--- src/rtl/trisc_exec_ctrl.sv ---
`default_nettype none
// ============================================================================
// Module      : trisc_exec_ctrl
// Description : Sequencing stage ahead of the trisc 4-bit ALU. Accepts 9-bit
//               instructions over valid/ready, reads operands from a 4x4-bit
//               register file, drives the ALU, captures its result and writes
//               it back. Load-immediate bypasses the ALU.
// Revision    : 1.0 - initial release
// ============================================================================
module trisc_exec_ctrl (
  input  logic       clk,
  input  logic       rst,
  input  logic       instr_valid,
  input  logic [8:0] instr,
  output logic       instr_ready,
  output logic [3:0] alu_a,
  output logic [3:0] alu_b,
  output logic [1:0] alu_s,
  input  logic [3:0] alu_r,
  output logic       wb_valid,
  output logic [1:0] wb_addr,
  output logic [3:0] wb_data,
  input  logic [1:0] dbg_addr,
  output logic [3:0] dbg_data
);

  typedef enum logic [1:0] {
    S_IDLE = 2'd0,
    S_EXEC = 2'd1,
    S_CAPT = 2'd2,
    S_WB   = 2'd3
  } state_t;

  state_t     r_state;
  logic [3:0] r_rf [4];
  logic [3:0] r_alu_a;
  logic [3:0] r_alu_b;
  logic [1:0] r_alu_s;
  logic [3:0] r_result;
  logic [1:0] r_rd;
  logic       r_wb_valid;

  // Instruction field decode
  logic       w_ldi;
  logic [1:0] w_op;
  logic [1:0] w_rd;
  logic [1:0] w_rs1;
  logic [1:0] w_rs2;
  logic [3:0] w_imm;

  assign w_ldi = instr[8];
  assign w_op  = instr[7:6];
  assign w_rd  = instr[5:4];
  assign w_rs1 = instr[3:2];
  assign w_rs2 = instr[1:0];
  assign w_imm = instr[3:0];

  // Ready only in IDLE and never while reset is held, independent of valid
  assign instr_ready = (r_state == S_IDLE) && !rst;

  assign alu_a    = r_alu_a;
  assign alu_b    = r_alu_b;
  assign alu_s    = r_alu_s;
  assign wb_valid = r_wb_valid;
  assign wb_addr  = r_rd;
  assign wb_data  = r_result;
  assign dbg_data = r_rf[dbg_addr];

  // Sequencer: accept, drive ALU, settle, capture, write back
  always_ff @(posedge clk) begin
    if (rst) begin
      r_state    <= S_IDLE;
      r_alu_a    <= 4'd0;
      r_alu_b    <= 4'd0;
      r_alu_s    <= 2'd0;
      r_result   <= 4'd0;
      r_rd       <= 2'd0;
      r_wb_valid <= 1'b0;
      for (int i = 0; i < 4; i++) begin
        r_rf[i] <= 4'd0;
      end
    end else begin
      r_wb_valid <= 1'b0;
      case (r_state)
        S_IDLE: begin
          if (instr_valid) begin
            r_rd <= w_rd;
            if (w_ldi) begin
              // Immediate goes straight to the result; ALU drives are left alone
              r_result   <= w_imm;
              r_wb_valid <= 1'b1;
              r_state    <= S_WB;
            end else begin
              r_alu_a <= r_rf[w_rs1];
              r_alu_b <= r_rf[w_rs2];
              r_alu_s <= w_op;
              r_state <= S_EXEC;
            end
          end
        end
        S_EXEC: begin
          // One cycle for the ALU combinational path to settle
          r_state <= S_CAPT;
        end
        S_CAPT: begin
          r_result   <= alu_r;
          r_wb_valid <= 1'b1;
          r_state    <= S_WB;
        end
        S_WB: begin
          r_rf[r_rd] <= r_result;
          r_state    <= S_IDLE;
        end
        default: begin
          r_state <= S_IDLE;
        end
      endcase
    end
  end

endmodule
`default_nettype wire

--- config.mk ---
export PLATFORM = asap7
export DESIGN_NAME = trisc_exec_ctrl
export DESIGN_NICKNAME = d
export VERILOG_FILES = /design/src/rtl/trisc_exec_ctrl.sv
export SDC_FILE = /design/constraint.sdc
export NUM_CORES = 1
export LEC_CHECK = 0
export ABC_AREA = 0
export BUFFER_PORTS_ARGS = -buffer_cell BUFx4_ASAP7_75t_R
export CAP_MARGIN = 25
export CELL_PAD_IN_SITES_DETAIL_PLACEMENT = 1
export CELL_PAD_IN_SITES_GLOBAL_PLACEMENT = 1
export CORE_MARGIN = 1
export CORE_UTILIZATION = 44
export CORNER = TC
export CTS_CLUSTER_DIAMETER = 40
export DETAILED_ROUTE_END_ITERATION = 8
export GPL_TIMING_DRIVEN = 0
export PLACE_DENSITY_LB_ADDON = 0.1
export SLEW_MARGIN = 0
export SYNTH_ARGS = -nofsm -noshare
export SYNTH_HDL_FRONTEND = slang
export SYNTH_SLANG_ARGS = --single-unit
--- constraint.sdc ---
# times in ps, capacitances in fF
create_clock -name clk -period 250 [get_ports clk]
set_input_delay 25 -clock clk [delete_from_list [all_inputs] [get_ports clk]]
set_output_delay 25 -clock clk [all_outputs]
set_load 3 [all_outputs]
==> out/qor.yml, run 1 <==
detail_route.drc_violations: 0
dp_slack_ps: 21.61
grt.m4_usage: 0.02758
reg2reg_from: "r_state[1]"
final_slew_viol_count: 0
rows: 29
synthDistinctLibCells: 26
m3_length_um: 348
grt_max_degree: 13
yosys_warnings: 1
final_critical_path_share_of_the_clock_period: 0.9830
setup-violations-final: 0
clk_transition_reported_paths_ps: 38
route.antenna.remaining_nets: 0
tritoncts.num_buffers: 5
groute.layer.m3.usage: 0.1749
power.density_cell_area_nw_per_um2: 12260
syn_avg_cell_area_um2: 0.1230
routabilityCongestion: 0.5289
post_synth_inst_count: 235
postSynth.asyncResetShare: 0
holdCritPathClass: "input pin to flop"
run_status: "completed"
ys_ff_latch: 35
tightest_slew_ps: 62.08
dp.final_hpwl_um: 513.7
cp_data_required_time_ps: 225
place.detailed.instances: 328
cts-root-to-sink-buffers: 2
postRouteWirelength_um: 677
worstSetupStartpointType: "flop"
finalPower_mw: 0.4611
gr-usage-all-layers: 0.08185
fmax_ghz: 4.069
cts.htree.levels: 2
final.min_clock_period_ps: 245.7
design.portCount: 40
detail_route.wirelength.m2_um: 252
grt_overflow: 0
synth_top_area_share: 0.3530
setup-tns-final_ps: 0
critical_path_peak_fanout: 3
post_route_cells_drive_above_1_share: 0.4433
r2r-end: "alu_b[0]"
die_area_um2: 102.1
post_drt_wl_per_cell_um: 1.891
route.vias.total: 2347
n_antenna_cell: 0
clk-insertion-delay-late_ps: 55
area_growth_syn_to_layout_pct: 30.11
coreArea_um2: 63.00
synth_nets: 253
1st_pass_router_iterations: 3
layout.core_utilization: 0.5971
port_buffers: 35
fp.dieW_um: 10.11
post_place_instance_area_um2: 34.18
detail_route.iter0.violations: 45
clock_sink_count: 35
worst_setup_path_endpoint: "dbg_data[2]"
worst_clock_skew_ps: 5.379
grt_pass1_wl_um: 1035
m4WireLength_um: 54
synth.yosys.seq_area_share: 0.3530
worst_max_slew_margin_expressed_relative_to_the_limit: 0.8060
grtUsagem2: 0.1678
reg2reg_depth: 6
critical_path_arrival_ps: 221
ir_worst_vdd_v: 0.003612
hold_violations: 0
synth_area_leader_cell: "DFFHQNx1_ASAP7_75t_R"
timing.hold.ws_ps: 3.313
cts_root_buf: "BUFx2_ASAP7_75t_R"
synthTopCellsByArea: "DFFHQNx1_ASAP7_75t_R (35%), NAND2x1_ASAP7_75t_R (11%), OA211x2_ASAP7_75t_R (10%), OR3x1_ASAP7_75t_R (6.1%), INVx1_ASAP7_75t_R (5.0%)"
dominantRegCellSynth: "DFFHQNx1_ASAP7_75t_R"
chipHeight_um: 10.11
finalNonFillerCells: 358
synthesis.area_um2: 28.91
crit_path_start: "r_rf[1][2]"
grt-busiest-layer: "M3"
post_drt_via_cell_ratio: 6.556
postLayoutCellArea_um2: 37.62
setup_ws_ps: 4.258
grt_pass1_vias: 2159
worstSetupPathType: "flop to primary output"
nets_final: 317
max-cap-violations: 0
initial_core_util: 0.4589
total_leakage_power_nw: 37.61
tritoncts: "done"
critical_path.endpoint_type: "primary output"
num-fill-cells: 488
r2r_setup_slack_ps: 19
## worst max-delay path: stages, from the launching register on
cell	delay, ps
DFFHQNx1_ASAP7_75t_R	67
INVx1_ASAP7_75t_R	16
OA211x2_ASAP7_75t_R	33
AO21x1_ASAP7_75t_R	22
BUFx4_ASAP7_75t_R	28
## timing repair
| item | CTS | global route |
|---|---|---|
| setup buffers | 4 | 16 |
| hold buffers | 0 | 2 |
| gates resized for setup | 4 | 3 |
| endpoints found under the hold margin | 0 | 2 |
| endpoints found under the setup margin | 5 | 5 |
## layout by cell type, fill, tap and decap left out, drive strengths merged, types with 7 or more instances in the layout
cell type  count
INV           35
AND4           7
AND3          10
OR3           20
OAI21         12
OA211         25
AO21           9
NAND2         38
DFFHQN        35
BUF           83
## sequential cells by signal, indices dropped and copies added, names as in the netlist
signal,count
alu_a,4
alu_b,4
alu_s,2
r_rf,16
r_state,2
wb_addr,2
wb_data,4
wb_valid,1
## cell usage after synthesis (2+ instances only)
cell type and n:
INVx2_ASAP7_75t_R 2, DFFHQNx1_ASAP7_75t_R 35, BUFx6f_ASAP7_75t_R 6, OA211x2_ASAP7_75t_R 25, AO22x1_ASAP7_75t_R 4, BUFx2_ASAP7_75t_R 10
OA21x2_ASAP7_75t_R 4, OR5x1_ASAP7_75t_R 4, NOR2x1_ASAP7_75t_R 2, AND3x1_ASAP7_75t_R 2, AND4x1_ASAP7_75t_R 7, OAI21x1_ASAP7_75t_R 12
AND2x2_ASAP7_75t_R 4, INVx1_ASAP7_75t_R 33, NAND2x1_ASAP7_75t_R 37, OAI22x1_ASAP7_75t_R 4, OR3x1_ASAP7_75t_R 20, AND3x2_ASAP7_75t_R 8
AO21x1_ASAP7_75t_R 9
## how the worst min path moves through the flow
stage | startpoint | endpoint | cells past startpoint
after floorplan | instr[4] | wb_addr[0] | 1
after global placement | instr_valid | r_state[0] | 2
after detailed placement | instr_valid | r_state[0] | 2
after CTS | instr_valid | r_state[0] | 2
after global routing | instr[7] | alu_s[1] | 2
final | instr[7] | alu_s[1] | 2
## layout make-up
class,count,area [um2],area share
Tap cell,58,1.691,0.04496
Inverter,35,1.575,0.04186
Timing Repair Buffer,57,5.497,0.1461
Clock buffer,8,1.443,0.03837
Buffer,18,1.968,0.05233
Sequential cell,35,10.25,0.2725
Multi-Input combinational cell,147,15.19,0.4039
## where the power goes
group	internal, mW	switching [mW]	leakage (nW)	total, mW
sequential	0.175	0.00679	7.92	0.182
combinational	0.0504	0.0483	27.6	0.0987
clock	0.116	0.0641	2.08	0.180
total	0.342	0.119	37.6	0.461
## cells by family (layout without fill, tap and decap cells)
family | Yosys count | count (layout) | share of synthesized area
AND/OR/NAND/NOR | 88 | 88 | 0.2905
flip-flops | 35 | 35 | 0.3530
buffers and inverters | 53 | 118 | 0.1215
AO/OA/AOI/OAI | 59 | 59 | 0.2350
## layer usage
metal,vias to the layer above,part of all wire
M1,930,-
M3,114,0.51
M7,-,0
M6,0,0
M2,1279,0.37
M4,24,0.080
M5,0,0.031
Power figures use the tool's default switching activity.
==> inputs of run 2 (changes only) <==
Settings changed: RECOVER_POWER set to 25, SETUP_SLACK_MARGIN set to 10.0.
==> out/qor.yml, run 2 (same netlist as run 1, synthesis figures left out) <==
hold_violations: 0  # unchanged
largest_register: "r_rf"  # unchanged
setup-violations-final: 0  # unchanged
m4WireLength_um: 59  # was 54 um
slowest_stage_cell_cp: "DFFHQNx2_ASAP7_75t_R"  # was DFFHQNx1_ASAP7_75t_R
grt_pass1_wl_um: 1086  # was 1035 um
post_drt_wl_per_cell_um: 1.918  # was 1.891 um
detail_route.wirelength.m2_um: 250  # was 252 um
fp.dieW_um: 10.11  # unchanged
grt_pass1_vias: 2243  # was 2159
cell_chain_critical_path: "BUFx2 > AND3x1 > BUFx4"  # was INVx1 > OA211x2 > AO21x1 > BUFx4
largest_register_ffs: 16  # unchanged
final_slew_viol_count: 0  # unchanged
critical_path.endpoint_type: "primary output"  # unchanged
rows: 29  # unchanged
clk_transition_reported_paths_ps: 36  # was 38 ps
ir_worst_vdd_v: 0.003262  # was 0.003612 V
detail_route.drc_violations: 0  # unchanged
route.vias.total: 2312  # was 2347
grt_overflow: 0  # unchanged
timing.hold.worst.start: "instr[4]"  # was instr[7]
unrepaired_setup_endpoints_after_global_routing: "yes"
place.detailed.instances: 328  # unchanged
setup_ws_ps: 9.444  # was 4.258 ps
initial_core_util: 0.4589  # unchanged
area_growth_syn_to_layout_pct: 28.85  # was 30.11%
fmax_ghz: 4.157  # was 4.069 GHz
postRouteWirelength_um: 677  # unchanged
tightest_slew_ps: 64.93  # was 62.08 ps
cts.htree.levels: 2  # unchanged
m3_length_um: 345  # was 348 um
postLayoutCellArea_um2: 37.25  # was 37.62 um2
clock_sink_count: 35  # unchanged
final_critical_path_share_of_the_clock_period: 0.9622  # was 0.9830
coreArea_um2: 63.00  # unchanged
worst_max_slew_margin_expressed_relative_to_the_limit: 0.7971  # was 0.8060
tritoncts: "done"  # unchanged
final.min_clock_period_ps: 240.6  # was 245.7 ps
worst_clock_skew_ps: 6.282  # was 5.379 ps
cts_root_buf: "BUFx2_ASAP7_75t_R"  # unchanged
1st_pass_router_iterations: 3  # unchanged
setup-tns-final_ps: 0  # unchanged
routabilityCongestion: 0.5289  # unchanged
holdCritPathClass: "input pin to flop"  # unchanged
chipHeight_um: 10.11  # unchanged
mostFrequentLayoutCells: "NAND2x1_ASAP7_75t_R (37), INVx1_ASAP7_75t_R (33), DFFHQNx1_ASAP7_75t_R (32), BUFx4_ASAP7_75t_R (31), OA211x2_ASAP7_75t_R (25)"  # was NAND2x1_ASAP7_75t_R (37), BUFx4_ASAP7_75t_R (33), INVx1_ASAP7_75t_R (32), DFFHQNx1_ASAP7_75t_R (32), OA211x2_ASAP7_75t_R (25)
cp_data_required_time_ps: 225  # about the same
die_area_um2: 102.1  # unchanged
post_drt_via_cell_ratio: 6.550  # was 6.556
tritoncts.num_buffers: 5  # unchanged
post_place_instance_area_um2: 34.18  # unchanged
gr-usage-all-layers: 0.08572  # was 0.08185
design.portCount: 40  # unchanged
worstSetupStartpointType: "flop"  # unchanged
grt_max_degree: 13  # unchanged
finalNonFillerCells: 353  # was 358
critical_path_peak_fanout: 10  # was 3
worstSetupPathType: "flop to primary output"  # unchanged
detail_route.iter0.violations: 32  # was 45
clk-insertion-delay-late_ps: 55  # about the same
total_leakage_power_nw: 36.66  # was 37.61 nW
n_antenna_cell: 0  # unchanged
power.density_cell_area_nw_per_um2: 12380  # was 12260 nW/um2
reg2reg_from: "r_state[0]"  # was r_state[1]
post_route_cells_drive_above_1_share: 0.4305  # was 0.4433
max-cap-violations: 0  # unchanged
nets_final: 312  # was 317
num-fill-cells: 488  # unchanged
final_common_cell: "NAND2x1_ASAP7_75t_R"  # unchanged
dp.final_hpwl_um: 513.7  # unchanged
run_status: "completed"  # unchanged
cts-root-to-sink-buffers: 2  # unchanged
crit_path_start: "r_state[1]"  # was r_rf[1][2]
critical_path_arrival_ps: 216  # was 221 ps
largest_incremental_delay_on_the_critical_path_ps: 68  # was 67 ps
dp_slack_ps: 21.61  # unchanged
route.antenna.remaining_nets: 0  # unchanged
port_buffers: 35  # unchanged
==> run 2: layout make-up <==
type,instances,area [um2],area share
timing repair buffer,52,5.176,0.1389
tap,58,1.691,0.04540
buffer,18,1.939,0.05205
clock buffer,8,1.443,0.03875
multi-input combinational,147,15.19,0.4078
sequential,35,10.25,0.2751
inverter,35,1.560,0.04188
==> run 2: per-layer routing <==
metal	vias up	global-route usage	part of all wire
M4	24	0.02636	0.087
M7	-	0	0
M6	0	0	0
M1	920	-	-
M5	0	0.02705	0.031
M3	104	0.1820	0.51
M2	1264	0.1793	0.37
==> run 2: path summary, 6_finish.rpt <==
check                end  cells past startpoint  slack, ps
min           wb_addr[0]                      2          5
max reg2reg     alu_b[0]                      6         16
min reg2reg   r_rf[0][3]                      2         64
max          instr_ready                      3          9
==> run 2: critical path: cells and delay by family (launching register included) <==
family                 cells  cell delay, ps
and+or+nand+nor            1              30
buffers and inverters      2              62
DFF                        1              68
==> run 2: power by group <==
| group | switching, mW | total (mW) | internal (mW) |
|---|---|---|---|
| registers | 0.00593 | 0.181 | 0.175 |
| clock network | 0.0634 | 0.180 | 0.116 |
| logic | 0.0494 | 0.100 | 0.0510 |
==> run 2: timing repair <==
action,CTS,global route
setup buffers,14,0
hold endpoints to repair,0,3
pin swaps,1,2
endpoints found under the setup margin,5,4
gates cloned,0,0
hold buffers,0,3
resized for setup,6,6
==> run 2: stage by stage <==
step / hold slack [ps] / total power, mW / util
2_1_floorplan: 44.40 / 0.2577 / -
3_5_place_dp: 63.85 / 0.2860 / 0.5425
5_1_grt: 2.720 / 0.4711 / 0.5913
3_3_place_gp: 63.64 / 0.2854 / 0.5425
6_report: 5.320 / 0.4613 / 0.5913
4_1_cts: 0.2186 / 0.4600 / 0.5862
==> inputs of run 3 (changes only) <==
Settings changed: BUFFER_PORTS_ARGS -buffer_cell BUFx4_ASAP7_75t_R to -buffer_cell BUFx2_ASAP7_75t_R, CORE_UTILIZATION 44 to 30, MAX_ROUTING_LAYER set to M5.
==> out/qor.yml, run 3 (same netlist as run 1, synthesis figures left out) <==
postLayoutCellArea_um2: 36.28  # was 37.25 um2
worst_clock_skew_ps: 5.307  # was 6.282 ps
route.antenna.remaining_nets: 0  # unchanged
n_antenna_cell: 0  # unchanged
setup-tns-final_ps: 0  # unchanged
clk-insertion-delay-late_ps: 53  # was 55 ps
largest_register: "r_rf"  # unchanged
largest_incremental_delay_on_the_critical_path_ps: 64  # was 68 ps
detail_route.iter0.violations: 49  # was 32
place.detailed.instances: 342  # was 328
ir_worst_vdd_v: 0.003442  # was 0.003262 V
power_frac_comb: 0.233  # was 0.218
cellInternalPower_mw: 0.2901  # was 0.3425 mW
largest_register_ffs: 16  # unchanged
post_place_instance_area_um2: 33.56  # was 34.18 um2
grtUsagem2: 0.1342  # was 0.1793
run_status: "completed"  # unchanged
1st_pass_router_iterations: 3  # unchanged
pwr-share-seq: 0.452  # was 0.393
final_slew_viol_count: 0  # unchanged
routabilityCongestion: 0.5590  # was 0.5289
rows: 36  # was 29
hold_violations: 0  # unchanged
clock_sink_count: 35  # unchanged
nets_final: 315  # was 312
worstSetupPathType: "flop to primary output"  # unchanged
timing.hold.worst.start: "instr[5]"  # was instr[4]
clk_transition_reported_paths_ps: 35  # was 36 ps
post_drt_via_cell_ratio: 6.027  # was 6.550
worst_max_slew_margin_expressed_relative_to_the_limit: 0.7976  # was 0.7971
final_critical_path_share_of_the_clock_period: 0.9305  # was 0.9622
final_common_cell: "BUFx2_ASAP7_75t_R"  # was NAND2x1_ASAP7_75t_R
cell_chain_critical_path: "NAND2x1 > OA211x2 > AO21x1 > BUFx3"  # was BUFx2 > AND3x1 > BUFx4
finalNonFillerCells: 370  # was 353
grt_pass1_vias: 2147  # was 2243
fmax_ghz: 4.299  # was 4.157 GHz
cts-root-to-sink-buffers: 2  # unchanged
area_growth_syn_to_layout_pct: 25.47  # was 28.85%
r2r-end: "alu_a[2]"  # was alu_b[0]
coreArea_um2: 95.00  # was 63.00 um2
final.min_clock_period_ps: 232.6  # was 240.6 ps
post_route_cells_drive_above_1_share: 0.4295  # was 0.4305
hold_path_end: "wb_addr[1]"  # was wb_addr[0]
grt-busiest-layer: "M2"  # was M3
worstSetupStartpointType: "flop"  # unchanged
route.vias.total: 2230  # was 2312
p_sw_frac: 0.2769  # was 0.2575
critical_path_arrival_ps: 208  # was 216 ps
power.density_cell_area_nw_per_um2: 11060  # was 12380 nW/um2
total_leakage_power_nw: 33.56  # was 36.66 nW
grt_pass1_wl_um: 1050  # was 1086 um
grt.m4_usage: 0.01803  # was 0.02636
max-cap-violations: 0  # unchanged
hold_depth: 3  # was 2
r2r_setup_slack_ps: 19  # was 16 ps
mostFrequentLayoutCells: "BUFx2_ASAP7_75t_R (52), NAND2x1_ASAP7_75t_R (37), INVx1_ASAP7_75t_R (34), DFFHQNx1_ASAP7_75t_R (33), OA211x2_ASAP7_75t_R (25)"  # was NAND2x1_ASAP7_75t_R (37), INVx1_ASAP7_75t_R (33), DFFHQNx1_ASAP7_75t_R (32), BUFx4_ASAP7_75t_R (31), OA211x2_ASAP7_75t_R (25)
port_buffers: 35  # unchanged
chipHeight_um: 11.82  # was 10.11 um
cts.htree.levels: 2  # unchanged
die_area_um2: 139.6  # was 102.1 um2
tightest_slew_ps: 64.77  # was 64.93 ps
detail_route.drc_violations: 0  # unchanged
total_switching_power_mw: 0.1111  # was 0.1188 mW
post_drt_wl_per_cell_um: 1.841  # was 1.918 um
design.portCount: 40  # unchanged
slowest_stage_cell_cp: "DFFHQNx1_ASAP7_75t_R"  # was DFFHQNx2_ASAP7_75t_R
fp.dieW_um: 11.82  # was 10.11 um
tritoncts: "done"  # unchanged
gr-usage-all-layers: 0.07865  # was 0.08572
cts_root_buf: "BUFx2_ASAP7_75t_R"  # unchanged
unrepaired_setup_endpoints_after_global_routing: "yes"  # unchanged
postRouteWirelength_um: 681  # was 677 um
dp.final_hpwl_um: 517.1  # was 513.7 um
reg2reg_from: "r_state[1]"  # was r_state[0]
cp_data_required_time_ps: 225  # about the same
finalPower_mw: 0.4012  # was 0.4613 mW
grt_max_degree: 12  # was 13
groute.layer.m3.usage: 0.1228  # was 0.1820
holdCritPathClass: "input pin to flop"  # unchanged
tritoncts.num_buffers: 5  # unchanged
share_clk_of_total_power: 0.316  # was 0.389
critical_path_peak_fanout: 2  # was 10
grt_overflow: 0  # unchanged
reg2reg_depth: 6  # unchanged
initial_core_util: 0.3043  # was 0.4589
setup-violations-final: 0  # unchanged
critical_path.endpoint_type: "primary output"  # unchanged
run 3: changes by cell type in the layout (fill, tap and decap cells not counted), moves of 2 or more:
cell / change
BUFx6f_ASAP7_75t_R: -4
BUFx4_ASAP7_75t_R: -31
BUFx2_ASAP7_75t_R: +32
BUFx10_ASAP7_75t_R: +2
BUFx24_ASAP7_75t_R: -2
BUFx3_ASAP7_75t_R: +6
run 3: per-layer routing:
metal	wire length (um)	share of wire
M7	0	0
M6	0	0
M5	27	0.040
M4	37	0.054
M3	326	0.48
M2	290	0.43
run 3: area by class of cell:
class	instances	area (um2)
fill	609	58.73
multi-input combinational	147	15.19
sequential	35	10.24
timing repair buffer	55	4.272
tap	72	2.100
buffer	18	1.954
inverter	35	1.545
clock buffer	8	0.9769
run 3: what timing repair did:
item / CTS / global route
endpoints found under the setup margin: 5 / 5
pin swaps: 0 / 1
hold endpoints to repair: 5 / 0
gates resized for setup: 3 / 3
cloned: 0 / 0
setup buffers: 11 / 4
hold buffers: 5 / 0
run 3: worst max path at each step:
stage / from / end / slack [ps] / cells after the start
2_1_floorplan: r_state[0] / alu_b[0] / 38 / 5
3_3_place_gp: r_state[0] / alu_a[2] / 24 / 5
3_5_place_dp: r_state[0] / alu_a[2] / 26 / 5
4_1_cts: r_state[1] / instr_ready / 4 / 3
5_1_grt: r_rf[3][0] / dbg_data[0] / 5 / 4
6_report: r_rf[3][0] / dbg_data[0] / 17 / 4
run 3: power groups by stage:
stage	Combinational (mW)	Clock (mW)	Sequential, mW
CTS	0.0925	0.129	0.182
detailed placement	0.0893	0	0.190
global route	0.0981	0.134	0.182
floorplan	0.0686	0	0.189
global placement	0.0895	0	0.190
finish	0.0934	0.127	0.181
run 3: through the flow:
stage / hold WS [ps] / util / worst slack [ps]
floorplan: 44.40 / - / 37.51
global placement: 60.72 / 0.3533 / 23.83
detailed placement: 61.12 / 0.3533 / 25.66
CTS: 12.34 / 0.3780 / 3.727
global route: 8.794 / 0.3818 / 5.316
finish: 15.27 / 0.3818 / 17.37
run 3: worst max-delay path, delay by kind of cell, from the launching register on:
kind | cells | cell delay (ps)
DFF | 1 | 64
AOI/OAI and AO/OA | 2 | 59
buffers and inverters | 1 | 21
and+or+nand+nor | 1 | 10
